<file path="config.mk">
export PLATFORM = ihp-sg13g2
export DESIGN_NAME = pixel_stream_tx
export DESIGN_NICKNAME = d
export VERILOG_FILES = /design/src/rtl/pixel_pkg.sv /design/src/rtl/raster_counter.sv /design/src/rtl/pixel_stream_tx.sv
export SDC_FILE = /design/constraint.sdc
export NUM_CORES = 1
export LEC_CHECK = 0
export BUFFER_PORTS_ARGS = -buffer_cell sg13g2_buf_2
export CAP_MARGIN = 20
export CORE_ASPECT_RATIO = 0.5
export CORE_UTILIZATION = 51
export CTS_CLUSTER_SIZE = 7
export DETAILED_ROUTE_END_ITERATION = 16
export PLACE_DENSITY = 0.77
export SLEW_MARGIN = 10
export SYNTH_ARGS = -nofsm -noshare
export SYNTH_HDL_FRONTEND = slang
export SYNTH_SLANG_ARGS = --single-unit
export TNS_END_PERCENT = 1
</file>
<file path="constraint.sdc">
create_clock -name clk -period 1.4 [get_ports clk]
set_clock_uncertainty 0.2 [all_clocks]
set_input_delay 0.14 -clock clk [delete_from_list [all_inputs] [get_ports clk]]
set_output_delay 0.14 -clock clk [all_outputs]
set_load 0.01 [all_outputs]
</file>
<file path="src/rtl/pixel_pkg.sv">
// Shared types and helpers for the pixel stream transmitter and its raster counter.
package pixel_pkg;

  localparam int unsigned PIXEL_DATA_W = 8;

  // Literals carry a TX_ prefix so they cannot collide with the HBLANK/VBLANK parameters.
  typedef enum logic [1:0] {
    TX_IDLE,
    TX_ACTIVE,
    TX_HBLANK,
    TX_VBLANK
  } tx_state_t;

  function automatic int unsigned clog2_min1(input int unsigned value);
    int unsigned w;
    w = $clog2(value);
    return (w == 0) ? 1 : w;
  endfunction

endpackage

</file>
<file path="src/rtl/raster_counter.sv">
// Raster x/y position counter with line/frame wrap and position flags.
module raster_counter
  import pixel_pkg::*;
#(
  parameter int unsigned WIDTH  = 1920,
  parameter int unsigned HEIGHT = 1080,
  parameter int unsigned XW     = clog2_min1(WIDTH),
  parameter int unsigned YW     = clog2_min1(HEIGHT)
) (
  input  logic          clk,
  input  logic          rst_n,
  input  logic          clear,
  input  logic          advance,
  output logic [XW-1:0] x,
  output logic [YW-1:0] y,
  output logic          sol,
  output logic          eol,
  output logic          sof,
  output logic          eof
);

  localparam logic [XW-1:0] X_LAST = XW'(WIDTH - 1);
  localparam logic [YW-1:0] Y_LAST = YW'(HEIGHT - 1);

  logic [XW-1:0] x_q, x_d;
  logic [YW-1:0] y_q, y_d;

  always_comb begin
    x_d = x_q;
    y_d = y_q;
    if (clear) begin
      x_d = '0;
      y_d = '0;
    end else if (advance) begin
      if (x_q == X_LAST) begin
        x_d = '0;
        y_d = (y_q == Y_LAST) ? '0 : y_q + YW'(1);
      end else begin
        x_d = x_q + XW'(1);
      end
    end
  end

  always_ff @(posedge clk or negedge rst_n) begin
    if (!rst_n) begin
      x_q <= '0;
      y_q <= '0;
    end else begin
      x_q <= x_d;
      y_q <= y_d;
    end
  end

  assign x   = x_q;
  assign y   = y_q;
  assign sol = (x_q == '0);
  assign eol = (x_q == X_LAST);
  assign sof = (x_q == '0) && (y_q == '0);
  assign eof = (x_q == X_LAST) && (y_q == Y_LAST);

endmodule

</file>
<file path="src/rtl/pixel_stream_tx.sv">
// Raster pixel source with programmable H/V blanking and line/frame markers.
// Define PIXEL_TX_TESTPAT_EN to replace the upstream port with an internal (x+y) gradient.
module pixel_stream_tx
  import pixel_pkg::*;
#(
  parameter int unsigned DATA_W = PIXEL_DATA_W,
  parameter int unsigned WIDTH  = 1920,
  parameter int unsigned HEIGHT = 1080,
  parameter int unsigned HBLANK = 4,
  parameter int unsigned VBLANK = 8
) (
  input  logic              clk,
  input  logic              reset,
  input  logic              start,
  input  logic [DATA_W-1:0] in_pixel,
  input  logic              in_valid,
  output logic              in_ready,
  output logic [DATA_W-1:0] out_pixel,
  output logic              out_valid,
  output logic              out_sol,
  output logic              out_eol,
  output logic              out_sof,
  output logic              out_eof,
  output logic              busy,
  output logic              frame_done,
  output logic [15:0]       underrun_cnt
);

  localparam int unsigned XW        = clog2_min1(WIDTH);
  localparam int unsigned YW        = clog2_min1(HEIGHT);
  localparam int unsigned BLANK_MAX = (HBLANK > VBLANK) ? HBLANK : VBLANK;
  localparam int unsigned BW        = clog2_min1(BLANK_MAX + 1);
  localparam logic [BW-1:0] H_LAST  = (HBLANK == 0) ? '0 : BW'(HBLANK - 1);
  // VBLANK=0 still spends one cycle here so frame_done lands the cycle after the eof pixel.
  localparam logic [BW-1:0] V_LAST  = (VBLANK == 0) ? '0 : BW'(VBLANK - 1);

  tx_state_t state_q, state_d;
  logic [BW-1:0]     blank_q, blank_d;
  logic [DATA_W-1:0] out_pixel_q, out_pixel_d;
  logic              out_valid_q, out_valid_d;
  logic              out_sol_q, out_sol_d;
  logic              out_eol_q, out_eol_d;
  logic              out_sof_q, out_sof_d;
  logic              out_eof_q, out_eof_d;
  logic              frame_done_q, frame_done_d;
  logic [15:0]       underrun_q, underrun_d;

  logic              accept;
  logic              pos_clear;
  logic [XW-1:0]     pos_x;
  logic [YW-1:0]     pos_y;
  logic              pos_sol, pos_eol, pos_sof, pos_eof;
  logic [DATA_W-1:0] src_pixel;
  logic              src_valid;

`ifdef PIXEL_TX_TESTPAT_EN
  logic unused_upstream;
  assign unused_upstream = ^{in_pixel, in_valid};
  assign src_valid       = 1'b1;
  assign src_pixel       = DATA_W'(pos_x) + DATA_W'(pos_y);
`else
  logic unused_pos;
  assign unused_pos = ^{pos_x, pos_y};
  assign src_valid  = in_valid;
  assign src_pixel  = in_pixel;
`endif

  assign pos_clear = (state_q == TX_IDLE) && start;

  raster_counter #(
    .WIDTH  (WIDTH),
    .HEIGHT (HEIGHT),
    .XW     (XW),
    .YW     (YW)
  ) u_raster_counter (
    .clk     (clk),
    .rst_n   (reset),
    .clear   (pos_clear),
    .advance (accept),
    .x       (pos_x),
    .y       (pos_y),
    .sol     (pos_sol),
    .eol     (pos_eol),
    .sof     (pos_sof),
    .eof     (pos_eof)
  );

  always_comb begin
    state_d      = state_q;
    blank_d      = blank_q;
    out_pixel_d  = out_pixel_q;
    out_valid_d  = 1'b0;
    out_sol_d    = 1'b0;
    out_eol_d    = 1'b0;
    out_sof_d    = 1'b0;
    out_eof_d    = 1'b0;
    frame_done_d = 1'b0;
    underrun_d   = underrun_q;
    accept       = 1'b0;

    case (state_q)
      TX_IDLE: begin
        if (start) begin
          state_d = TX_ACTIVE;
          blank_d = '0;
        end
      end
      TX_ACTIVE: begin
        if (src_valid) begin
          accept      = 1'b1;
          out_valid_d = 1'b1;
          out_pixel_d = src_pixel;
          out_sol_d   = pos_sol;
          out_eol_d   = pos_eol;
          out_sof_d   = pos_sof;
          out_eof_d   = pos_eof;
          if (pos_eof) begin
            state_d = TX_VBLANK;
            blank_d = '0;
          end else if (pos_eol && (HBLANK != 0)) begin
            state_d = TX_HBLANK;
            blank_d = '0;
          end
        end else if (underrun_q != 16'hFFFF) begin
          underrun_d = underrun_q + 16'd1;
        end
      end
      TX_HBLANK: begin
        if (blank_q == H_LAST) begin
          state_d = TX_ACTIVE;
          blank_d = '0;
        end else begin
          blank_d = blank_q + BW'(1);
        end
      end
      TX_VBLANK: begin
        if (blank_q == V_LAST) begin
          state_d      = TX_IDLE;
          blank_d      = '0;
          frame_done_d = 1'b1;
        end else begin
          blank_d = blank_q + BW'(1);
        end
      end
      default: state_d = TX_IDLE;
    endcase
  end

  always_ff @(posedge clk or negedge reset) begin
    if (!reset) begin
      state_q      <= TX_IDLE;
      blank_q      <= '0;
      out_pixel_q  <= '0;
      out_valid_q  <= 1'b0;
      out_sol_q    <= 1'b0;
      out_eol_q    <= 1'b0;
      out_sof_q    <= 1'b0;
      out_eof_q    <= 1'b0;
      frame_done_q <= 1'b0;
      underrun_q   <= '0;
    end else begin
      state_q      <= state_d;
      blank_q      <= blank_d;
      out_pixel_q  <= out_pixel_d;
      out_valid_q  <= out_valid_d;
      out_sol_q    <= out_sol_d;
      out_eol_q    <= out_eol_d;
      out_sof_q    <= out_sof_d;
      out_eof_q    <= out_eof_d;
      frame_done_q <= frame_done_d;
      underrun_q   <= underrun_d;
    end
  end

  assign in_ready     = (state_q == TX_ACTIVE);
  assign busy         = (state_q != TX_IDLE);
  assign out_pixel    = out_pixel_q;
  assign out_valid    = out_valid_q;
  assign out_sol      = out_sol_q;
  assign out_eol      = out_eol_q;
  assign out_sof      = out_sof_q;
  assign out_eof      = out_eof_q;
  assign frame_done   = frame_done_q;
  assign underrun_cnt = underrun_q;

endmodule

</file>
==> parameters.txt, run 1 <==
Parameter                              Value

Synth
  Top flip-flop cell by instance count after synthesis ... dfrbpq_1
  Netlist Area Pre-Place ... 5048 um2
  Seq/Total Area, Yosys ... 56.29%
  Avg Inst Size Synth ... 18.91 um2
  Synthesized flop and latch total ... 58
  Yosys warns ... 1
  Gate Count Post-Synth ... 267
  Count of unique library cells instantiated by Yosys ... 34
  Number of nets produced by synthesis ... 279

GRT
  Total gr overflow ... 0
  Wire length of the first global-routing pass ... 16.19 mm
  Vias in the first global route ... 2448
  Largest net degree at the start of global routing ... 17
  Global router's overall resource usage ... 7.815%
  Number of antenna violations at the first check in global routing ... 0

Placed design
  Routability-driven placement congestion ratio ... 0.4355
  DP Wirelength ... 6.938 mm
  Worst setup slack after placement ... 0.04712 ns
  Port Buf Inserts ... 43

Route
  Number of design rule violations left after detail routing ... 0
  Via count ... 2402
  Routed WL per cell ... 25.83 um
  Count of nets left with antenna violations after detail routing ... 0
  Routed wire length ... 10.02 mm
  Average vias per placed instance ... 6.191
  Iteration-0 DRC Markers ... 216
  Number of iterations in the first detailed-routing pass ... 4

Floorplan
  Y dimension of the die ... 105.3 um
  Horizontal extent of the die ... 175.7 um
  Initial standard-cell utilization of the core ... 52.93%
  Std-Cell Core Area ... 9536 um2
  Die outline area ... 18510 um2
  Io pins ... 44
  Number of placement rows ... 18
  Tap cell count ... 0

Min path
  Source of the worst hold timing path ... start
  Min-delay worst type ... in -> reg

Setup path
  Launch instance of the worst register-to-register path ... u_raster_counter.y[3]$_DFFE_PN0P_
  Required time of the critical path ... 1.36 ns
  Worst Path Class, Setup ... reg -> reg
  Maximum fanout along the worst path ... 5
  Critical path launch point type ... flop
  Kind of end point of the critical path ... flop
  Worst Path Arrival ... 1.34 ns
  Worst setup path startpoint ... u_raster_counter.y[3]$_DFFE_PN0P_

Timing
  Period utilisation layout ... 98.48%
  Measured slew at the worst slew-check pin ... 0.2439 ns
  Max-slew violation total from the final report ... 0
  Max frequency ... 0.7253 GHz
  Setup TNS after final layout ... 0 ns
  # setup viols final ... 0
  Worst setup slack after layout ... 0.02132 ns
  Hold slack ... 0.01600 ns
  Pins over their fanout limit ... 1
  Slew headroom ... 90.27%
  Final Hold Viols ... 0
  Unrepaired setup endpoints after global routing ... true
  Final critical path time including I/O delays and setup ... 1.379 ns

Flow run
  # Max-Cap Violations ... 0

Pwr
  Power Dens Cells ... 927.2 nW/um2
  Switching Fraction ... 21.40%
  Power Internal ... 0.004922 W
  Leakage power figure ... 233.0 nW
  Relative contribution of combinational cells to total power ... 16.5%
  Worst IR Drop VDD ... 0.01018 V
  Proportion of power drawn by flip-flops and latches ... 46.1%
  Tot Pwr ... 0.006262 W
  Total net switching power ... 0.001340 W
  Clk network pwr share ... 37.4%

Outcome
  Result of the run ... finished with violations
  Violations in the final reports ... fanout limit

Cells and area
  Layout Area Growth over Synthesis ... 33.79%
  Commonest non-fill, non-tap cells in the layout ... dfrbpq_1 (58), buf_2 (50), buf_1 (42)
  Area used by multi-input combinational logic ... 2085 um2
  FF+latch area ... 2841 um2
  Antenna diodes ... 0
  Fraction of final layout cells sized beyond drive strength 1 ... 22.16%
  Most common cell after layout, fill and taps aside ... dfrbpq_1
  Fill cell count ... 399
  Final core area utilization ... 70.81%
  Final nets ... 396

Clocking
  Root buffer selected by CTS ... buf_8
  Max H-tree Level ... 4
  Maximum buffer depth of the clock tree ... 2
  CTS Buf Count ... 17
  Clock sink count ... 58
  Clock edge transition at the registers on the reported setup and hold paths ... 0.03 ns
  Worst skew pair latency ... 0.29 ns
  CTS tree ... done
power by group through the flow:
stage,registers (W),clock network [W],logic (W)
floorplan,0.00292,0,0.000513
global placement,0.00288,0,0.000934
detailed placement,0.00289,0,0.000964
CTS,0.00288,0.00237,0.00101
global route,0.00291,0.00243,0.00113
finish,0.00288,0.00234,0.00103
sequential cells by signal (all words and copies together) (netlist names):
register,flops
frame_done,1
state_q,2
out_eof,1
out_sol,1
blank_q,4
out_pixel,8
underrun_cnt,16
out_sof,1
out_eol,1
u_raster_counter.x,11
out_valid,1
u_raster_counter.y,11
per-stage QoR:
stage / instance area [um2] / cells
6_report: 6753 / 388
5_1_grt: 6753 / 388
4_1_cts: 6699 / 386
3_5_place_dp: 5753 / 353
3_3_place_gp: 5753 / 353
2_1_floorplan: 5048 / 267
final timing paths:
kind	slack (ns)	to	cells after the start
worst max register to register	0.02	u_raster_counter.y[9]$_DFFE_PN0P_	6
worst min-delay path	0.02	u_raster_counter.x[4]$_DFFE_PN0P_	4
worst max-delay path	0.02	u_raster_counter.y[9]$_DFFE_PN0P_	6
min in group asynchronous	0.26	u_raster_counter.x[10]$_DFFE_PN0P_	2
worst min register to register	0.10	underrun_cnt[10]$_DFFE_PN0P_	1
max in group asynchronous	0.37	blank_q[2]$_DFFE_PN0P_	4
layout make-up:
cell class	count	area share, %
clock buffers	17	11.10
clock inverters	6	0.4836
inverters	15	1.263
multi-input cells	188	30.87
flip-flops and latches	58	42.07
repair buffers	104	14.21
repair_timing:
| item | CTS | global route |
|---|---|---|
| endpoints found under the setup margin | 0 | 34 |
| gates resized for setup | 0 | 10 |
| hold buffers | 10 | 0 |
| endpoints found under the hold margin | 17 | 0 |
| setup buffers | 0 | 2 |
critical path: stages (launching register included):
cell	delay (ns)
dfrbpq_1	0.23
and4_1	0.20
and3_1	0.14
nand4_1	0.11
buf_1	0.14
or3_1	0.16
a21oi_1	0.08
layer usage:
metal   track usage, %  up-vias  wire, um
Metal5               0        -         0
Metal3           10.42       63      3841
Metal4               0        0       307
Metal1               -     1223         -
Metal2           22.57     1116      5872
synthesized netlist by cell type, types with 2 or more instances:
cell type	number	area share, %
inv_2	2	0.29
and2_1	6	1.1
nor4_1	5	1.1
buf_1	3	0.43
a21oi_1	18	3.2
nor2b_1	2	0.36
nor2_1	29	4.2
nand3_1	9	1.6
buf_4	2	0.58
nand2_1	16	2.3
nand3b_1	2	0.50
xnor2_1	13	3.7
or4_1	4	1.2
a21o_1	3	0.75
and3_1	4	1.0
o21ai_1	15	2.7
nor4_2	3	1.3
and4_1	7	2.0
nand2_2	3	0.65
nand4_1	13	2.8
dfrbpq_1	58	56
mux2_1	11	4.0
xor2_1	11	3.2
or3_1	2	0.50
inv_1	13	1.4
nor3_1	5	0.90
logic make-up after synthesis:
| logic type | after synthesis | share of synthesized area [%] |
|---|---|---|
| AO/OA/AOI/OAI | 36 | 6.686 |
| XOR/XNOR | 24 | 6.902 |
| buffers and inverters | 21 | 2.876 |
| flip-flops | 58 | 56.29 |
| multiplexers | 12 | 4.349 |
| AND/OR/NAND/NOR | 116 | 22.90 |
No activity file was read; power rests on OpenSTA's default activity.
==> run 2, diff against run 1 <==
GPL_TIMING_DRIVEN = 0   (was not set)
PLACE_DENSITY = not set   (was 0.77)
PLACE_DENSITY_LB_ADDON = 0.3   (was not set)
==> run 2 against run 1 <==
The flow finishes with violations (fanout limit, setup timing). Critical path depth up 4. Clock-buffer cell count unchanged. Cell count down 2.3%. Sequential power up 1%. Utilization up 0.34 points. Via count down 3.4%. Design area up 0.48%. Non-clock buffer count down 9. Routed wire length down 3.7%. Global-route usage down 0.54 points. Fmax down 7.5%. Clock power about the same. Critical endpoint is now u_raster_counter.x[9]$_DFFE_PN0P_.
==> parameters.txt, run 2 (synthesis results as in run 1) <==
Parameter                              Value

GRT
  Vias in the first global route ... 2309
  Number of antenna violations at the first check in global routing ... 0
  Total gr overflow ... 0
  Wire length of the first global-routing pass ... 15.07 mm
  Global router's overall resource usage ... 7.271%
  Largest net degree at the start of global routing ... 17

Timing
  Unrepaired setup endpoints after global routing ... true
  Period utilisation layout ... 106.4%
  # setup viols final ... 7
  Final Hold Viols ... 0
  Final critical path time including I/O delays and setup ... 1.490 ns
  Slew headroom ... 88.25%
  Max frequency ... 0.6711 GHz
  Pins over their fanout limit ... 1
  Worst setup slack after layout ... -0.09015 ns
  Max-slew violation total from the final report ... 0
  Measured slew at the worst slew-check pin ... 0.2945 ns

Setup path
  Total number of cells along the worst setup path ... 10
  Kind of end point of the critical path ... flop
  Series of cell instances along the critical path ... buf_4 -> buf_8 -> nand2b_2 -> buf_4 -> nor4_2 -> buf_1 -> buf_1 -> nand2_1 -> o21ai_1 -> a21oi_1
  Number of cells traversed by the worst register-to-register path ... 10
  Worst Path Class, Setup ... reg -> reg
  Worst setup path startpoint ... state_q[1]$_DFFE_PN0P_
  CP Buf/Inv Count ... 5
  Maximum fanout along the worst path ... 8
  CP max-delay cell ... nor4_2
  Launch instance of the worst register-to-register path ... state_q[1]$_DFFE_PN0P_
  Cell class contributing the biggest share of worst-path delay ... buffers and inverters
  Capture point of the worst path ... u_raster_counter.x[9]$_DFFE_PN0P_
  Critical path launch point type ... flop
  R2R setup slack ... -0.09 ns
  Required time of the critical path ... 1.36 ns
  Worst Path Arrival ... 1.45 ns
  End of the worst register-to-register path ... u_raster_counter.x[9]$_DFFE_PN0P_
  Largest incremental delay on the critical path ... 0.20 ns

Route
  Number of design rule violations left after detail routing ... 0
  Routed WL per cell ... 25.47 um
  Routed wire length ... 9.654 mm
  Average vias per placed instance ... 6.121
  Iteration-0 DRC Markers ... 116
  Via count ... 2320
  Number of iterations in the first detailed-routing pass ... 4
  Count of nets left with antenna violations after detail routing ... 0

Floorplan
  Horizontal extent of the die ... 175.7 um
  Std-Cell Core Area ... 9536 um2
  Die outline area ... 18510 um2
  Io pins ... 44
  Tap cell count ... 0
  Y dimension of the die ... 105.3 um
  Initial standard-cell utilization of the core ... 52.93%
  Number of placement rows ... 18

Clocking
  Clock sink count ... 58
  Clock edge transition at the registers on the reported setup and hold paths ... 0.03 ns
  Max H-tree Level ... 4
  Maximum buffer depth of the clock tree ... 2
  Worst skew pair latency ... 0.29 ns
  Root buffer selected by CTS ... buf_8
  CTS tree ... done
  CTS Buf Count ... 17

Cells and area
  Largest register FFs ... 16
  Fill cell count ... 389
  Filler-free cell count of the finished design ... 379
  Fraction of final layout cells sized beyond drive strength 1 ... 27.44%
  Final nets ... 387
  Antenna diodes ... 0
  Commonest non-fill, non-tap cells in the layout ... buf_2 (52), dfrbpq_1 (50), nor2_1 (29)
  Layout Area Growth over Synthesis ... 34.44%
  FF+latch area ... 2856 um2
  Area used by multi-input combinational logic ... 2094 um2
  Most common cell after layout, fill and taps aside ... buf_2

Pwr
  Worst IR Drop VDD ... 0.008838 V
  Power Dens Cells ... 933.3 nW/um2
  Tot Pwr ... 0.006333 W
  Leakage power figure ... 234.5 nW

Placed design
  DP Wirelength ... 6.697 mm
  Port Buf Inserts ... 43
  Routability-driven placement congestion ratio ... 0.4452
  Cell total after placement ... 325
  Worst setup slack after placement ... -0.2667 ns

Flow run
  # Max-Cap Violations ... 0

Outcome
  Result of the run ... finished with violations
  Violations in the final reports ... fanout limit, setup timing

Min path
  Min-delay worst type ... in -> reg
[run 2: changes by cell type in the layout (fill, tap and decap cells not counted), moves of 2 or more]
cell and delta:
dfrbpq_2 +8, buf_2 +2, buf_4 +4, buf_1 -18, buf_8 +2, dfrbpq_1 -8
[run 2: tightest hold or removal path: stages]
cell and delay (ns):
buf_2 0.07, nand2_1 0.12, nor3_2 0.06, nand2_2 0.05, inv_2 0.06
[run 2: layer usage]
layer	routed length, um	vias to the layer above	GRT usage (%)
Metal5	0	-	0
Metal1	-	1204	-
Metal4	159	0	0
Metal2	5612	1077	19.81
Metal3	3881	39	10.57
[run 2: what timing repair did]
| item | in CTS | in global routing |
|---|---|---|
| endpoints found under the setup margin | 49 | 43 |
| pin swaps | 14 | 16 |
| hold endpoints to repair | 16 | 0 |
| setup buffers | 12 | 8 |
| hold buffers | 11 | 0 |
| resized for setup | 12 | 13 |
[run 2: power breakdown]
group          switching (W)  internal, W
clock               0.000615      0.00172
combinational       0.000524     0.000560
sequential          0.000197      0.00272
total                0.00134      0.00500
[run 2: worst min-delay path by stage]
stage | start | endpoint | cells past startpoint
3_5_place_dp | underrun_cnt[10]$_DFFE_PN0P_ | underrun_cnt[10]$_DFFE_PN0P_ | 1
4_1_cts | in_valid | u_raster_counter.x[8]$_DFFE_PN0P_ | 5
6_report | in_valid | out_eol$_DFF_PN0_ | 5
5_1_grt | in_valid | out_eol$_DFF_PN0_ | 5
3_3_place_gp | underrun_cnt[10]$_DFFE_PN0P_ | underrun_cnt[10]$_DFFE_PN0P_ | 1
2_1_floorplan | reset | blank_q[0]$_DFFE_PN0P_ | 0
[run 2: area by class of cell]
class	count	share of cell area, %
Buffer	6	1.096
Clock buffer	17	11.04
Clock inverter	6	0.4813
Inverter	15	1.257
Multi-Input combinational cell	188	30.86
Sequential cell	58	42.09
Timing Repair Buffer	89	13.18
[run 2: per-stage QoR]
step | utilization [%] | setup TNS [ns] | hold WS [ns] | area, um2
detailed placement | 58.16 | -4.739 | 0.09166 | 5547
global route | 71.16 | -1.641 | 0.08600 | 6786
finish | 71.16 | -0.2120 | 0.06118 | 6786
floorplan | - | 0 | 0.03701 | 5048
global placement | 57.02 | -1.192 | 0.07918 | 5438
CTS | 69.88 | -0.1867 | 0.04696 | 6664
==> run 3, diff against run 2 <==
BUFFER_PORTS_ARGS = -buffer_cell sg13g2_buf_4   (was -buffer_cell sg13g2_buf_2)
==> run 3 against run 2 <==
The flow still finishes with violations (fanout limit, setup timing). Via count increased by 5.8%. Sequential power about the same. Routed wire length increased by 9.1%. Clock-buffer cell count unchanged. Combinational power increased by 14%. Non-clock buffer count increased by 3. Total power increased by 3.1%. Critical endpoint is now underrun_cnt[14]$_DFFE_PN0P_. Largest power group unchanged.
==> parameters.txt, run 3 (synthesis results as in run 1) <==
Parameter                              Value

Outcome
  Result of the run ... finished with violations
  Violations in the final reports ... fanout limit, setup timing

Timing
  Setup TNS after final layout ... -0.08938 ns
  Measured slew at the worst slew-check pin ... 0.2916 ns
  Period utilisation layout ... 102.2%
  Final critical path time including I/O delays and setup ... 1.431 ns
  Worst setup slack after layout ... -0.03102 ns
  Final Hold Viols ... 0
  Max frequency ... 0.6988 GHz
  Unrepaired setup endpoints after global routing ... true
  Max-slew violation total from the final report ... 0
  # setup viols final ... 4
  Pins over their fanout limit ... 1
  Slew headroom ... 88.37%

Route
  Number of iterations in the first detailed-routing pass ... 4
  Metal4 WL ... 365 um
  Iteration-0 DRC Markers ... 179
  Routed wire length ... 10.53 mm
  Via count ... 2454
  Metal2 WL ... 6.002 mm
  Metal3 wire length ... 4.163 mm
  Routed WL per cell ... 27.57 um
  Count of nets left with antenna violations after detail routing ... 0
  Average vias per placed instance ... 6.424
  Number of design rule violations left after detail routing ... 0

Cells and area
  Commonest non-fill, non-tap cells in the layout ... buf_4 (51), dfrbpq_1 (39), buf_1 (26)
  Fraction of final layout cells sized beyond drive strength 1 ... 30.89%
  Fill cell count ... 338
  Most common cell after layout, fill and taps aside ... buf_4
  Post-Layout Inst Area ... 7069 um2
  Final nets ... 390
  Filler-free cell count of the finished design ... 382
  Antenna diodes ... 0
  Largest register FFs ... 16
  Layout Area Growth over Synthesis ... 40.04%
  Final core area utilization ... 74.12%

Floorplan
  Die outline area ... 18510 um2
  Horizontal extent of the die ... 175.7 um
  Tap cell count ... 0
  Initial standard-cell utilization of the core ... 52.93%
  Y dimension of the die ... 105.3 um
  Number of placement rows ... 18
  Std-Cell Core Area ... 9536 um2
  Io pins ... 44

GRT
  Total gr overflow ... 0
  Wire length of the first global-routing pass ... 16.34 mm
  Global router's overall resource usage ... 7.858%
  Largest net degree at the start of global routing ... 17
  Number of antenna violations at the first check in global routing ... 0
  Vias in the first global route ... 2437

Setup path
  Series of cell instances along the critical path ... buf_4 -> buf_4 -> nand2b_2 -> buf_4 -> nor4_2 -> nand4_1 -> nor2_1 -> mux2_1
  Worst Path Class, Setup ... reg -> reg
  Maximum fanout along the worst path ... 8
  Worst Path Arrival ... 1.41 ns
  Required time of the critical path ... 1.38 ns
  Cell type with the highest occurrence count on the critical path ... buf_4
  CP max-delay cell ... dfrbpq_1
  Critical path launch point type ... flop
  Kind of end point of the critical path ... flop
  Largest incremental delay on the critical path ... 0.17 ns

Placed design
  Worst setup slack after placement ... -0.2748 ns
  Port Buf Inserts ... 43
  Placed Area ... 5781 um2
  Cell total after placement ... 325
  DP Wirelength ... 6.694 mm
  Routability-driven placement congestion ratio ... 0.4452

Pwr
  Clk network pwr share ... 36.0%
  Proportion of power drawn by flip-flops and latches ... 45.2%
  Power Dens Cells ... 923.9 nW/um2
  Leakage power figure ... 230.4 nW
  Total net switching power ... 0.001407 W
  Power Internal ... 0.005124 W
  Worst IR Drop VDD ... 0.007182 V
  Switching Fraction ... 21.54%
  Relative contribution of combinational cells to total power ... 18.8%

Clocking
  CTS tree ... done
  Maximum buffer depth of the clock tree ... 2
  Root buffer selected by CTS ... buf_8
  CTS Buf Count ... 17
  Max H-tree Level ... 4
  Clock sink count ... 58
  Clock edge transition at the registers on the reported setup and hold paths ... 0.03 ns
  Worst skew pair latency ... 0.29 ns

Flow run
  # Max-Cap Violations ... 0

Min path
  Min-delay worst type ... in -> reg
[run 3: cell types whose count changed in the layout (fill, tap and decap cells not counted), moves of 2 or more]
cell      change
a21oi_1       +2
buf_8         -2
nor2_2        +4
nor2_1        -4
a21oi_2       -2
buf_2        -44
dfrbpq_2     +11
dfrbpq_1     -11
buf_4        +46
buf_1         +2
[run 3: power groups by stage]
stage / sequential (W) / clock (W) / combinational [W]
final: 0.00295 / 0.00235 / 0.00123
after global routing: 0.00298 / 0.00245 / 0.00132
after CTS: 0.00293 / 0.00237 / 0.00118
after detailed placement: 0.00293 / 0 / 0.00106
after global placement: 0.00291 / 0 / 0.000994
after floorplan: 0.00292 / 0 / 0.000513
[run 3: metal layers]
layer	share of wire, %	global-route usage [%]	vias up
Metal5	0	0	-
Metal4	3.5	0.07679	0
Metal3	40	11.02	96
Metal2	57	21.88	1140
Metal1	-	-	1218
[run 3: metrics by stage]
| stage | hold WS (ns) | power [W] |
|---|---|---|
| floorplan | 0.03701 | 0.003437 |
| global placement | 0.08145 | 0.003907 |
| detailed placement | 0.1043 | 0.003995 |
| CTS | 0.03455 | 0.006483 |
| global route | 0.05732 | 0.006749 |
| finish | 0.05262 | 0.006531 |
[run 3: final timing paths]
check	start	end	slack, ns	cells after the start
max	state_q[1]$_DFFE_PN0P_	underrun_cnt[14]$_DFFE_PN0P_	-0.03	8
min in group asynchronous	reset	underrun_cnt[8]$_DFFE_PN0P_	0.34	3
max reg2reg	state_q[1]$_DFFE_PN0P_	underrun_cnt[14]$_DFFE_PN0P_	-0.03	8
max in group asynchronous	reset	underrun_cnt[0]$_DFFE_PN0P_	0.10	5
min reg2reg	underrun_cnt[13]$_DFFE_PN0P_	underrun_cnt[13]$_DFFE_PN0P_	0.10	1
min	in_valid	out_eol$_DFF_PN0_	0.05	5
[run 3: critical path: cells and delay by family, from the launching register on]
family | cells | cell delay [ns]
flops | 1 | 0.17
buf+inv | 3 | 0.25
mux | 1 | 0.17
simple gates | 4 | 0.52
[run 3: cell type report]
cell class	count	area, um2	share of cell area (%)
Timing Repair Buffer	92	1161	16.43
Multi-Input combinational cell	188	2105	29.77
Clock buffer	17	749.3	10.60
Inverter	15	85.28	1.206
Buffer	6	59.88	0.8470
Sequential cell	58	2876	40.68
Clock inverter	6	32.66	0.4620
[run 3: timing repair]
action / CTS / global route
setup buffers: 15 / 7
hold buffers: 12 / 0
endpoints found under the setup margin: 52 / 44
cloned: 0 / 0
hold endpoints to repair: 20 / 0
resized for setup: 20 / 18
pin swaps: 10 / 13
